File: config.mk
export PLATFORM = asap7
export DESIGN_NAME = display_term_ctrl
export DESIGN_NICKNAME = d
export VERILOG_FILES = /design/src/rtl/display_term_pkg.sv /design/src/rtl/display_char_map.sv /design/src/rtl/display_term_ctrl.sv
export SDC_FILE = /design/constraint.sdc
export NUM_CORES = 1
export LEC_CHECK = 0
export ABC_AREA = 0
export ABC_CLOCK_PERIOD_IN_PS = 2320
export BUFFER_PORTS_ARGS = -buffer_cell BUFx2_ASAP7_75t_R
export CAP_MARGIN = 5
export CORE_ASPECT_RATIO = 1.5
export CORE_MARGIN = 1
export CORE_UTILIZATION = 40
export CORNER = WC
export DETAILED_ROUTE_END_ITERATION = 8
export GPL_ROUTABILITY_DRIVEN = 0
export HOLD_SLACK_MARGIN = 2.0
export PLACE_DENSITY = 0.63
export SLEW_MARGIN = 20
export SYNTH_ARGS = -nofsm -noshare
export SYNTH_HDL_FRONTEND = slang
export SYNTH_SLANG_ARGS = --single-unit
File: constraint.sdc
# times in ps, capacitances in fF
create_clock -name clk -period 2320 [get_ports clk]
set_input_delay 464 -clock clk [delete_from_list [all_inputs] [get_ports clk]]
set_output_delay 464 -clock clk [all_outputs]
set_load 1 [all_outputs]
File: src/rtl/display_term_pkg.sv
// Shared geometry, character constants, FSM state type and row-to-address helper
// for the Apple-1 style 40x24 text display write sequencer.
package display_term_pkg;

  localparam int COLS   = 40;
  localparam int ROWS   = 24;
  localparam int ADDR_W = 11;
  localparam int DATA_W = 6;

  localparam logic [6:0] CHAR_CR     = 7'h0D;
  localparam logic [5:0] GLYPH_BLANK = 6'h20;

  typedef enum logic [1:0] {
    CLR_SCREEN,
    IDLE,
    CLR_LINE
  } state_e;

  // COLS is 40, so row*COLS reduces to two shifts and an add.
  function automatic logic [10:0] row_base(input logic [4:0] row);
    logic [10:0] r;
    r = {6'd0, row};
    return (r << 5) + (r << 3);
  endfunction

endpackage

File: src/rtl/display_char_map.sv
// Combinational ASCII -> 6-bit glyph map with printable / CR classification.
// Lower-case range 0x60-0x7F folds onto 0x40-0x5F; codes below 0x20 other than CR are ignored.
module display_char_map
  import display_term_pkg::*;
(
  input  logic [6:0] char_i,
  output logic [5:0] glyph_o,
  output logic       is_print_o,
  output logic       is_cr_o
);

  always_comb begin
    glyph_o    = (char_i[6:5] == 2'b11) ? (char_i[5:0] - 6'h20) : char_i[5:0];
    is_print_o = (char_i >= 7'h20);
    is_cr_o    = (char_i == CHAR_CR);
  end

endmodule

File: src/rtl/display_term_ctrl.sv
// Write-side sequencer for the display RAM: glyph writes at the cursor, newline/wrap,
// rotating top-row scroll, per-line and full-screen clears. All outputs registered.
module display_term_ctrl
  import display_term_pkg::*;
(
  input  logic              clk,
  input  logic              reset,
  input  logic [6:0]        char_in,
  input  logic              char_valid,
  output logic              char_ready,
  input  logic              clear_req,
  output logic              w_en,
  output logic [ADDR_W-1:0] w_addr,
  output logic [DATA_W-1:0] w_data,
  output logic [4:0]        top_row,
  output logic [ADDR_W-1:0] cursor_addr,
  output logic              busy
);

  localparam logic [9:0] LAST_CELL = 10'(COLS * ROWS - 1);
  localparam logic [5:0] LAST_COL  = 6'(COLS - 1);
  localparam logic [4:0] LAST_ROW  = 5'(ROWS - 1);

  state_e              state_q, state_d;
  logic [9:0]          cnt_q, cnt_d;
  logic [5:0]          col_q, col_d;
  logic [4:0]          row_q, row_d;
  logic [4:0]          top_q, top_d;
  logic                clear_pend_q, clear_pend_d;
  logic                w_en_q, w_en_d;
  logic [ADDR_W-1:0]   w_addr_q, w_addr_d;
  logic [DATA_W-1:0]   w_data_q, w_data_d;
  logic [ADDR_W-1:0]   cursor_q, cursor_d;
  logic                ready_q, ready_d;
  logic                busy_q, busy_d;

  logic [5:0] glyph;
  logic       is_print;
  logic       is_cr;
  logic       xfer;
  logic [4:0] nl_row;
  logic [4:0] nl_top;
  logic [5:0] logical_row;
  logic       nl_scroll;

  display_char_map u_char_map (
    .char_i     (char_in),
    .glyph_o    (glyph),
    .is_print_o (is_print),
    .is_cr_o    (is_cr)
  );

  // A simultaneous clear request beats the character, which stays unconsumed.
  assign xfer = char_valid && ready_q && !clear_req;

  assign nl_row      = (row_q == LAST_ROW) ? 5'd0 : row_q + 5'd1;
  assign nl_top      = (top_q == LAST_ROW) ? 5'd0 : top_q + 5'd1;
  assign logical_row = (row_q >= top_q) ? ({1'b0, row_q} - {1'b0, top_q})
                                        : ({1'b0, row_q} + 6'(ROWS) - {1'b0, top_q});
  assign nl_scroll   = (logical_row == {1'b0, LAST_ROW});

  always_comb begin
    state_d      = state_q;
    cnt_d        = cnt_q;
    col_d        = col_q;
    row_d        = row_q;
    top_d        = top_q;
    clear_pend_d = clear_pend_q | clear_req;
    w_en_d       = 1'b0;
    w_addr_d     = w_addr_q;
    w_data_d     = w_data_q;

    case (state_q)
      CLR_SCREEN: begin
        clear_pend_d = 1'b0;
        w_en_d       = 1'b1;
        w_addr_d     = {1'b0, cnt_q};
        w_data_d     = GLYPH_BLANK;
        cnt_d        = cnt_q + 10'd1;
        if (cnt_q == LAST_CELL) begin
          state_d = IDLE;
          cnt_d   = 10'd0;
          col_d   = 6'd0;
          row_d   = 5'd0;
          top_d   = 5'd0;
        end
      end

      IDLE: begin
        if (clear_pend_d) begin
          state_d      = CLR_SCREEN;
          cnt_d        = 10'd0;
          clear_pend_d = 1'b0;
        end else if (xfer && is_print) begin
          w_en_d   = 1'b1;
          w_addr_d = cursor_q;
          w_data_d = glyph;
          if (col_q != LAST_COL) begin
            col_d = col_q + 6'd1;
          end else begin
            col_d   = 6'd0;
            row_d   = nl_row;
            top_d   = nl_scroll ? nl_top : top_q;
            state_d = CLR_LINE;
            cnt_d   = 10'd0;
          end
        end else if (xfer && is_cr) begin
          // CR has no glyph write, so the first blank goes out on the transfer edge.
          col_d    = 6'd0;
          row_d    = nl_row;
          top_d    = nl_scroll ? nl_top : top_q;
          state_d  = CLR_LINE;
          w_en_d   = 1'b1;
          w_addr_d = row_base(nl_row);
          w_data_d = GLYPH_BLANK;
          cnt_d    = 10'd1;
        end
      end

      CLR_LINE: begin
        w_en_d   = 1'b1;
        w_addr_d = row_base(row_q) + {5'd0, cnt_q[5:0]};
        w_data_d = GLYPH_BLANK;
        cnt_d    = cnt_q + 10'd1;
        if (cnt_q == {4'd0, LAST_COL}) begin
          cnt_d = 10'd0;
          if (clear_pend_d) begin
            state_d      = CLR_SCREEN;
            clear_pend_d = 1'b0;
          end else begin
            state_d = IDLE;
          end
        end
      end

      default: begin
        state_d = CLR_SCREEN;
        cnt_d   = 10'd0;
      end
    endcase

    cursor_d = row_base(row_d) + {5'd0, col_d};
    // Ready and busy also cover the cycle in which the final clear write is still on the bus.
    ready_d  = (state_q == IDLE) && (state_d == IDLE) && !clear_pend_d;
    busy_d   = (state_q != IDLE) || (state_d != IDLE);
  end

  always_ff @(posedge clk) begin
    if (reset) begin
      state_q      <= CLR_SCREEN;
      cnt_q        <= 10'd0;
      col_q        <= 6'd0;
      row_q        <= 5'd0;
      top_q        <= 5'd0;
      clear_pend_q <= 1'b0;
      w_en_q       <= 1'b0;
      w_addr_q     <= '0;
      w_data_q     <= GLYPH_BLANK;
      cursor_q     <= '0;
      ready_q      <= 1'b0;
      busy_q       <= 1'b1;
    end else begin
      state_q      <= state_d;
      cnt_q        <= cnt_d;
      col_q        <= col_d;
      row_q        <= row_d;
      top_q        <= top_d;
      clear_pend_q <= clear_pend_d;
      w_en_q       <= w_en_d;
      w_addr_q     <= w_addr_d;
      w_data_q     <= w_data_d;
      cursor_q     <= cursor_d;
      ready_q      <= ready_d;
      busy_q       <= busy_d;
    end
  end

  assign char_ready  = ready_q;
  assign w_en        = w_en_q;
  assign w_addr      = w_addr_q;
  assign w_data      = w_data_q;
  assign top_row     = top_q;
  assign cursor_addr = cursor_q;
  assign busy        = busy_q;

endmodule
==> results of run 1 <==
-- worst register-to-register path: stages (launching register included) --
cell,delay (ps)
DFFHQNx1,157
INVx2,80
AND2x2,94
NAND2x1,45
AO21x2,60
AOI21x1,61
FAx1,103
INVx1,39
FAx1,55
INVx1,33
FAx1,48
FAx1,45
XNOR2x2,55
AND3x1,37
OA21x2,32
-- routing by layer --
| layer | global-route usage (%) | routed length [um] | up-vias |
|---|---|---|---|
| M4 | 1.78 | 99 | 43 |
| M7 | 0 | 0 | - |
| M1 | - | - | 1804 |
| M3 | 18.3 | 776 | 280 |
| M6 | 0 | 0 | 0 |
| M2 | 17.0 | 484 | 2567 |
| M5 | 2.82 | 54 | 0 |
-- flip-flops by register name (all words and copies together) (netlist names) --
name	cells
busy	1
char_ready	1
clear_pend_q	1
cnt_q	10
col_q	6
cursor_addr	8
row_q	5
state_q	2
top_row	5
w_addr	11
w_data	6
w_en	1
-- final cells by class --
| cell class | count | area, um^2 | area share, % |
|---|---|---|---|
| Clock inverter | 7 | 0.671 | 1.00 |
| Timing Repair Buffer | 48 | 3.50 | 5.22 |
| Inverter | 70 | 3.08 | 4.59 |
| Sequential cell | 57 | 16.6 | 24.8 |
| Tap cell | 112 | 3.27 | 4.87 |
| Clock buffer | 9 | 0.919 | 1.37 |
| Multi-Input combinational cell | 349 | 39.0 | 58.1 |
-- cells by family (layout without fill, tap and decap cells) --
kind of cell,count (synthesis),count (layout),synth area share (%)
buffers and inverters,110,134,10.1
AO/OA/AOI/OAI,136,136,26.4
XOR/XNOR,25,25,6.48
adder cells (fa/ha/maj),12,12,3.49
AND/OR/NAND/NOR,176,176,26.6
flip-flops,57,57,26.9
-- stage by stage --
| step | setup slack, ps | utilization, % |
|---|---|---|
| 2_1_floorplan | 1164 | - |
| 3_3_place_gp | 1061 | 42.8 |
| 3_5_place_dp | 1049 | 42.8 |
| 4_1_cts | 1147 | 43.9 |
| 5_1_grt | 1116 | 43.9 |
| 6_report | 1147 | 43.9 |
-- how the worst min path moves through the flow --
| stage | cells past startpoint | end | start |
|---|---|---|---|
| 4_1_cts | 1 | w_addr[7] | w_addr[7] |
| 3_3_place_gp | 1 | w_addr[8] | w_addr[8] |
| 3_5_place_dp | 1 | w_addr[7] | w_addr[7] |
| 5_1_grt | 1 | w_addr[7] | w_addr[7] |
| 6_report | 1 | w_addr[7] | w_addr[7] |
| 2_1_floorplan | 1 | w_addr[5] | w_addr[5] |
-- power by group through the flow --
stage | clock, mW | sequential [mW] | combinational (mW)
after floorplan | 0 | 0.0244 | 0.00407
after global placement | 0 | 0.0248 | 0.00442
after detailed placement | 0 | 0.0248 | 0.00443
after CTS | 0.0173 | 0.0239 | 0.00445
after global routing | 0.0180 | 0.0239 | 0.00463
final | 0.0170 | 0.0239 | 0.00444
-- synth_stat cells, drive strengths merged --
library cell,number,area share [%]
AND2,24,3.4
AND3,24,3.4
AND4,16,2.7
AND5,6,1.1
AO21,34,4.8
AO211,2,0.75
AO22,3,0.64
AO221,4,0.94
AO32,5,0.94
AOI21,10,1.9
AOI211,10,2.8
AOI22,1,0.24
AOI221,1,0.33
BUF,40,5.2
DFFHQN,57,27
FA,8,2.6
INV,70,5.0
MAJ,4,0.85
NAND2,30,4.2
NAND3,2,0.73
NOR2,25,3.5
NOR3,3,0.78
OA21,25,4.1
OA211,28,5.3
OA31,6,2.1
OA33,1,0.24
OAI21,4,0.75
OAI22,2,0.47
OR2,7,0.99
OR3,30,4.2
OR4,9,1.5
XNOR2,22,5.7
XOR2,3,0.78
==> flow_summary.toml, run 1 <==
[setup_path]
worstSetupStartpointType = "input pin"
cp_num_buf_inv = 3
cpMostUsedCell = "FAx1"
worstPathRequired_ps = 2388
path_delay_family = "adder cells"
end_kind = "flip-flop"
slowest_delay_ps = 94
arrival_ps = 1242
crit_path_max_fanout = 14
r2r_slack_ps = 1357
endpoint = "cursor_addr[8]"
worstSetupPathType = "input pin to flip-flop"
cp.depth = 16
cp_slowest_cell = "AND3x2"
crit_path_start = "clear_req"
r2r-start = "state_q[0]"
worst_r2r_path_depth = 14
path_cells = "BUFx2 > NOR2x1 > AND3x2 > NAND2x1 > OA211x2 > AO21x1 > OAI22x1 > FAx1 > INVx1 > FAx1 > INVx1 > FAx1 > FAx1 > XNOR2x2 > AND3x1 > OA21x2"
r2r-end = "cursor_addr[8]"

[place]
place_inst = 636
numPortBuffers = 46
dp_hpwl_um = 1070
postPlaceCellArea_um2 = 65.4

[die]
die_w_um = 12.2
start_util_pct = 40.5
dieArea_um2 = 209
boundaryPins = 47
die_h_um = 17.2
rows = 56
coreArea_um2 = 153

[detailed_routing]
wirelength_um = 1410
avgViaCountPerCell = 7.20
vias = 4694
drtPass1Iterations = 4
ant_nets = 0
remaining_drc_errors = 0
drt_iter0_markers = 135
wl_per_cell_um = 2.17

[power_and_ir_drop]
report.power.total_mw = 0.0453
internal_power_mw = 0.0319
p_sw_share_pct = 27.6
powerDensity_mw_per_mm2 = 676
switching_power_mw = 0.0125
p_comb_share_pct = 9.8
clkPwrFrac_pct = 37.5
p_leak_nw = 896
irDropWorstVdd_mv = 0.299
seqPwrFrac_pct = 52.7

[grt]
grt_pass1_wl_um = 2220
grt_max_degree = 23
first_global_vias = 4338
grt_usage_pct = 8.27
grt_remaining_overflow = 0

[clock_tree]
postCtsSetupBuffers = 0
clk_pin_slew_ps = 33
cts.sinks = 57
cts_buffer_depth = 2
cts_buffers = 9
cts_tree = "built"
hold_buffers = 0
worstSkewPairLatency_ps = 92
htreeDepth = 3
cts-root-buf = "BUFx4"
cts-resized-gates = 0

[flow_run]
drv_cap = 0

[logic_synthesis]
synth_seq_cells = 57
syn_area_um2 = 61.8
avgSynthCellArea_um2 = 0.120
ys_seq_area_share_pct = 26.9
yosysWarnings = 1
syn_nets = 535
post_synth_num_cell_types = 41
synth_cells = 516

[timing]
slew_headroom_pct = 27.9
final.min_clock_period_ps = 1173
finalSetupViolCount = 0
max_freq_ghz = 0.852
worstMarginPinSlew_ps = 231
whs_ps = 84.6
hold_viol = 0
slew_viol_final = 0
rsz0062_at_grt = "no"
fin_tns_setup_ps = 0
fin_skew_ps = 6.94
period_share_pct = 50.6

[run_status]
status = "complete, no violations"

[finish]
syn2layout_area_growth_pct = 8.35
n_antenna_cell = 0
num-fill-cells = 789
finalNonFillerCells = 652
post-route-cell-area_um2 = 67.0
fin_nets = 554
drive_gt1_share_pct = 35.6
final_common_cell = "INVx1"
layout_common_cells = "INVx1 (69), DFFHQNx1 (57), BUFx2 (48)"

[min_path]
hp-class = "flip-flop to flip-flop"
(Power assumes the default switching activity.)
==> run 2, diff against run 1 <==
--- a/config.mk
+++ b/config.mk
@@ -6,7 +6,7 @@
 export NUM_CORES = 1
 export LEC_CHECK = 0
 export ABC_AREA = 0
-export ABC_CLOCK_PERIOD_IN_PS = 2320
+export ABC_CLOCK_PERIOD_IN_PS = 1110
 export BUFFER_PORTS_ARGS = -buffer_cell BUFx2_ASAP7_75t_R
 export CAP_MARGIN = 5
 export CORE_ASPECT_RATIO = 1.5
==> constraint.sdc (replaced) <==
# times in ps, capacitances in fF
create_clock -name clk -period 1110 [get_ports clk]
set_input_delay 222 -clock clk [delete_from_list [all_inputs] [get_ports clk]]
set_output_delay 222 -clock clk [all_outputs]
set_load 1 [all_outputs]
==> run 2 against run 1 <==
  * Power rose by 120%
  * Count of clock-buffer cells in the layout rose by 4
  * Via count increased by 1.6%
  * Clock skew fell by 0.053 ps
  * Design area up 0.37%
  * Sequential share of layout area decreased by 0.091 points
  * Combinational power increased by 91%
  * Cell count increased by 0.15%
  * Setup slack got worse by 970 ps
  * First-iteration DRC count increased by 16%
  * Register-to-register slack got worse by 1100 ps
  * Global-route usage rose by 0.13 points
  * Largest power group unchanged
  * Highest routed layer unchanged
==> flow_summary.toml, run 2 (same netlist as run 1, synthesis figures left out) <==
[run_status]
status = "complete, no violations"

[power_and_ir_drop]
p_leak_nw = 901
powerDensity_mw_per_mm2 = 1450
irDropWorstVdd_mv = 0.572

[setup_path]
slowest_delay_ps = 94
cpMostUsedCell = "FAx1"
worstSetupStartpointType = "input pin"
cp_num_buf_inv = 3
cp_slowest_cell = "FAx1"
worstSetupPathType = "input pin to flip-flop"
end_kind = "flip-flop"
crit_path_max_fanout = 14
arrival_ps = 1001
path_cells = "BUFx2 > NOR2x1 > AND3x2 > NAND2x1 > OA211x2 > AO21x1 > OAI22x1 > FAx1 > INVx1 > FAx1 > INVx1 > FAx1 > FAx1 > XNOR2x2 > AND3x1 > OA21x2"
worstPathRequired_ps = 1177
path_delay_family = "adder cells"

[clock_tree]
clk_pin_slew_ps = 32
cts-root-buf = "BUFx4"
htreeDepth = 3
cts.sinks = 57
cts-resized-gates = 0
cts_tree = "built"
postCtsSetupBuffers = 0
cts_buffer_depth = 2
cts_buffers = 9
hold_buffers = 0
worstSkewPairLatency_ps = 91

[detailed_routing]
drt_iter0_markers = 156
wl_per_cell_um = 2.18
wirelength_um = 1430
remaining_drc_errors = 0
ant_nets = 0
drtPass1Iterations = 4
avgViaCountPerCell = 7.30
vias = 4770

[finish]
fin_nets = 555
final_common_cell = "INVx1"
drive_gt1_share_pct = 35.7
largest_register_ffs = 11
layout_common_cells = "INVx1 (69), DFFHQNx1 (57), BUFx2 (50)"
syn2layout_area_growth_pct = 8.75
n_antenna_cell = 0

[die]
die_w_um = 12.2
boundaryPins = 47
dieArea_um2 = 209
start_util_pct = 40.5
die_h_um = 17.2
coreArea_um2 = 153
rows = 56

[flow_run]
drv_cap = 0

[grt]
grt_max_degree = 23
grt_usage_pct = 8.39
first_global_vias = 4380
grt_remaining_overflow = 0
grt_pass1_wl_um = 2250

[timing]
worstMarginPinSlew_ps = 233
period_share_pct = 84.1
final.min_clock_period_ps = 934
fin_skew_ps = 6.89
hold_viol = 0
max_freq_ghz = 1.07
fin_tns_setup_ps = 0
fin_ws_ps = 176
finalSetupViolCount = 0
slew_headroom_pct = 27.1
rsz0062_at_grt = "no"
slew_viol_final = 0

[place]
dp_hpwl_um = 1090
pre_cts_slack_ps = 78.7
numPortBuffers = 46

[min_path]
hp-class = "flip-flop to flip-flop"
run 2: changes by cell type in the layout (fill, tap and decap cells not counted), sizes merged:
cell / change
BUF: +5
INV: -4
run 2: worst reg2reg max path, stage by stage (launching register included):
cell,delay [ps]
DFFHQNx1,123
OR3x1,62
OR4x1,75
OR2x2,51
AO21x2,55
AOI21x1,63
FAx1,105
INVx1,39
FAx1,56
INVx1,33
FAx1,47
FAx1,44
XNOR2x2,55
AND3x1,38
OA21x2,32
run 2: power by group:
| part | internal [mW] | leakage [nW] | total, mW | switching, mW |
|---|---|---|---|---|
| clock | 0.0202 | 30.1 | 0.0391 | 0.0189 |
| sequential | 0.0485 | 147 | 0.0498 | 0.00114 |
| combinational | 0.00376 | 724 | 0.00846 | 0.00397 |
| total | 0.0725 | 901 | 0.0974 | 0.0240 |
run 2: layout make-up:
type                    instances  area [um^2]
flip-flops and latches         57         16.6
clock buffers                  13         1.52
clock inverters                 3        0.248
fillers                       818         85.4
inverters                      70         3.08
repair buffers                 49         3.57
multi-input cells             349         39.0
well taps                     112         3.27
run 2: final timing paths:
check | slack, ps | end | start | depth (start not counted)
worst min-delay path | 85 | w_addr[7] | w_addr[7] | 1
worst max-delay path | 176 | cursor_addr[8] | clear_req | 16
worst min register to register | 85 | w_addr[7] | w_addr[7] | 1
worst max register to register | 211 | cursor_addr[8] | col_q[0] | 14
run 2: layer usage:
layer,GRT usage (%),wire (um)
M2,17.0,491
M3,18.6,780
M4,1.90,100
M5,3.05,52
M6,0,0
M7,0,0
run 2: per-stage QoR:
stage	hold slack (ps)	cell area (um^2)	util [%]	std cells	total power, mW
after floorplan	82.5	61.8	-	516	0.0586
after global placement	85.5	65.5	42.9	637	0.0601
after detailed placement	84.7	65.5	42.9	637	0.0601
after CTS	86.5	67.3	44.1	653	0.0978
after global routing	88.7	67.3	44.1	653	0.100
final	84.9	67.3	44.1	653	0.0974
==> run 3, diff against run 2 <==
--- a/config.mk
+++ b/config.mk
@@ -5,8 +5,8 @@
 export SDC_FILE = /design/constraint.sdc
 export NUM_CORES = 1
 export LEC_CHECK = 0
-export ABC_AREA = 0
-export ABC_CLOCK_PERIOD_IN_PS = 1110
+export ABC_AREA = 1
+export ABC_CLOCK_PERIOD_IN_PS = 778
 export BUFFER_PORTS_ARGS = -buffer_cell BUFx2_ASAP7_75t_R
 export CAP_MARGIN = 5
 export CORE_ASPECT_RATIO = 1.5
@@ -16,7 +16,7 @@
 export DETAILED_ROUTE_END_ITERATION = 8
 export GPL_ROUTABILITY_DRIVEN = 0
 export HOLD_SLACK_MARGIN = 2.0
-export PLACE_DENSITY = 0.63
+export PLACE_DENSITY = 0.65
 export SLEW_MARGIN = 20
 export SYNTH_ARGS = -nofsm -noshare
 export SYNTH_HDL_FRONTEND = slang
==> constraint.sdc (replaced) <==
# times in ps, capacitances in fF
create_clock -name clk -period 778 [get_ports clk]
set_input_delay 155.6 -clock clk [delete_from_list [all_inputs] [get_ports clk]]
set_output_delay 155.6 -clock clk [all_outputs]
set_load 1 [all_outputs]
==> run 3 against run 2 <==
  * Clock power is 38% higher
  * First-iteration DRC count is 38% lower
  * Hold slack better by 6.3 ps
  * Critical path type is now flip-flop to flip-flop
  * Critical endpoint is now cursor_addr[7]
  * Critical path depth is 1 higher
  * Cell count is 11% higher
  * Via count is 4.0% lower
  * Die area is 0.41% lower
  * Largest power group unchanged
==> flow_summary.toml, run 3 <==
[timing]
slew_viol_final = 0
finalSetupViolCount = 0
whs_ps = 91.1
fin_tns_setup_ps = 0
final.min_clock_period_ps = 739
fin_ws_ps = 39.0
max_freq_ghz = 1.35
rsz0062_at_grt = "yes"
period_share_pct = 95.0
fin_skew_ps = 5.36
hold_viol = 0
worstMarginPinSlew_ps = 202
slew_headroom_pct = 36.7

[grt]
grtUsagem4_pct = 1.75
use_m3_pct = 18.8
grt_remaining_overflow = 0
grt_max_degree = 24
grt_pass1_wl_um = 2160
grtUsagem2_pct = 15.4
grt_usage_pct = 7.97
grt-busiest-layer = "M3"
first_global_vias = 4488

[finish]
fin_nets = 628
final_common_cell = "BUFx2"
syn2layout_area_growth_pct = 15.3
drive_gt1_share_pct = 36.0
n_antenna_cell = 0
fin_util_pct = 47.3
layout_common_cells = "BUFx2 (96), INVx1 (91), NOR2x1 (70)"
finalNonFillerCells = 724
largest_register_ffs = 11
post-route-cell-area_um2 = 71.0

[flow_run]
drv_cap = 0

[setup_path]
cp_slowest_cell = "FAx1"
path_cells = "INVx2 > NOR2x1 > NAND3x1 > INVx1 > NAND3x1 > NAND2x2 > BUFx2 > BUFx3 > OAI21x1 > XOR2x2 > NAND2x1 > INVx1 > FAx1 > INVx1 > FAx1 > FAx1 > AND2x2"
worst_r2r_path_depth = 17
arrival_ps = 809
end_kind = "flip-flop"
cp.depth = 17
crit_path_max_fanout = 4
path_delay_family = "simple AND/OR/NAND/NOR gates"
cp_num_buf_inv = 6
worstPathRequired_ps = 847
worstSetupStartpointType = "flip-flop"
slowest_delay_ps = 91
worstSetupPathType = "flip-flop to flip-flop"

[detailed_routing]
wl_per_cell_um = 1.87
avgViaCountPerCell = 6.32
drt_iter0_markers = 96
drtPass1Iterations = 2
ant_nets = 0
wirelength_um = 1360
remaining_drc_errors = 0
vias = 4577

[logic_synthesis]
ys_top_cells_by_area = "DFFHQNx1 (27%), NOR2x1 (9.9%), INVx1 (6.5%)"
synth.most_common_cell = "INVx1"
synth_seq_cells = 57
yosysWarnings = 1
ys_seq_area_share_pct = 27.0
synth_top_area_share_pct = 27.0
yosys.area.top_type = "DFFHQNx1"
synth_cells = 536
synth_ff_type = "DFFHQNx1"
syn_area_um2 = 61.6
netlist_top_cells_count = "INVx1 (92), NOR2x1 (70), DFFHQNx1 (57), BUFx2 (31), NAND2x1 (30)"
synthArstFlopShare_pct = 0
avgSynthCellArea_um2 = 0.115
post_synth_num_cell_types = 36
syn_nets = 555

[clock_tree]
hold_buffers = 0
cts_buffers = 9
cts_buffer_depth = 2
clk_pin_slew_ps = 31
cts-root-buf = "BUFx4"
htreeDepth = 3
cts_tree = "built"
cts.sinks = 57
worstSkewPairLatency_ps = 89

[power_and_ir_drop]
p_leak_nw = 1010
powerDensity_mw_per_mm2 = 1860
report.power.total_mw = 0.132
irDropWorstVdd_mv = 1.10

[die]
die_w_um = 12.1
boundaryPins = 47
dieArea_um2 = 209
start_util_pct = 41.1
rows = 55
die_h_um = 17.2
coreArea_um2 = 150

[place]
place_inst = 694
dp_hpwl_um = 1090
postPlaceCellArea_um2 = 68.2
pre_cts_slack_ps = -15.3
numPortBuffers = 46

[min_path]
holdPathStages = 1
hp-class = "flip-flop to flip-flop"

[run_status]
status = "complete, no violations"
## run 3: cell type report
| cell class | count | area, um^2 |
|---|---|---|
| Fill cell | 796 | 79.0 |
| Multi-Input combinational cell | 342 | 37.6 |
| Sequential cell | 57 | 16.6 |
| Timing Repair Buffer | 98 | 7.26 |
| Inverter | 101 | 4.61 |
| Tap cell | 110 | 3.21 |
| Clock buffer | 15 | 1.62 |
| Clock inverter | 1 | 0.0729 |
## run 3: worst paths after layout
check             slack, ps       from        endpoint
setup / recovery         39   cnt_q[6]  cursor_addr[7]
hold / removal           91  w_addr[7]       w_addr[7]
setup reg to reg         39   cnt_q[6]  cursor_addr[7]
hold reg to reg          91  w_addr[7]       w_addr[7]
## run 3: metal layers
layer / wire, um / up-vias / share of wire (%)
M1: - / 1853 / -
M2: 455 / 2470 / 34
M3: 775 / 209 / 57
M4: 83 / 45 / 6.1
M5: 41 / 0 / 3.0
M6: 0 / 0 / 0
M7: 0 / - / 0
## run 3: cells by family after synthesis
family          share of synthesized area [%]
compound gates                           24.0
xor+xnor                                 4.69
fa+ha+maj                                3.08
buf+inv                                  11.9
flops                                    27.0
simple gates                             29.3
## run 3: power breakdown
group	leakage (nW)	internal, mW	switching (mW)
Combinational	839	0.00346	0.00432
Clock	27.7	0.0282	0.0256
Sequential	146	0.0688	0.000301
Total	1010	0.100	0.0303
## run 3: timing repair
item,in CTS,in global routing
setup buffers,0,14
endpoints found under the setup margin,0,2
gates resized for setup,0,2
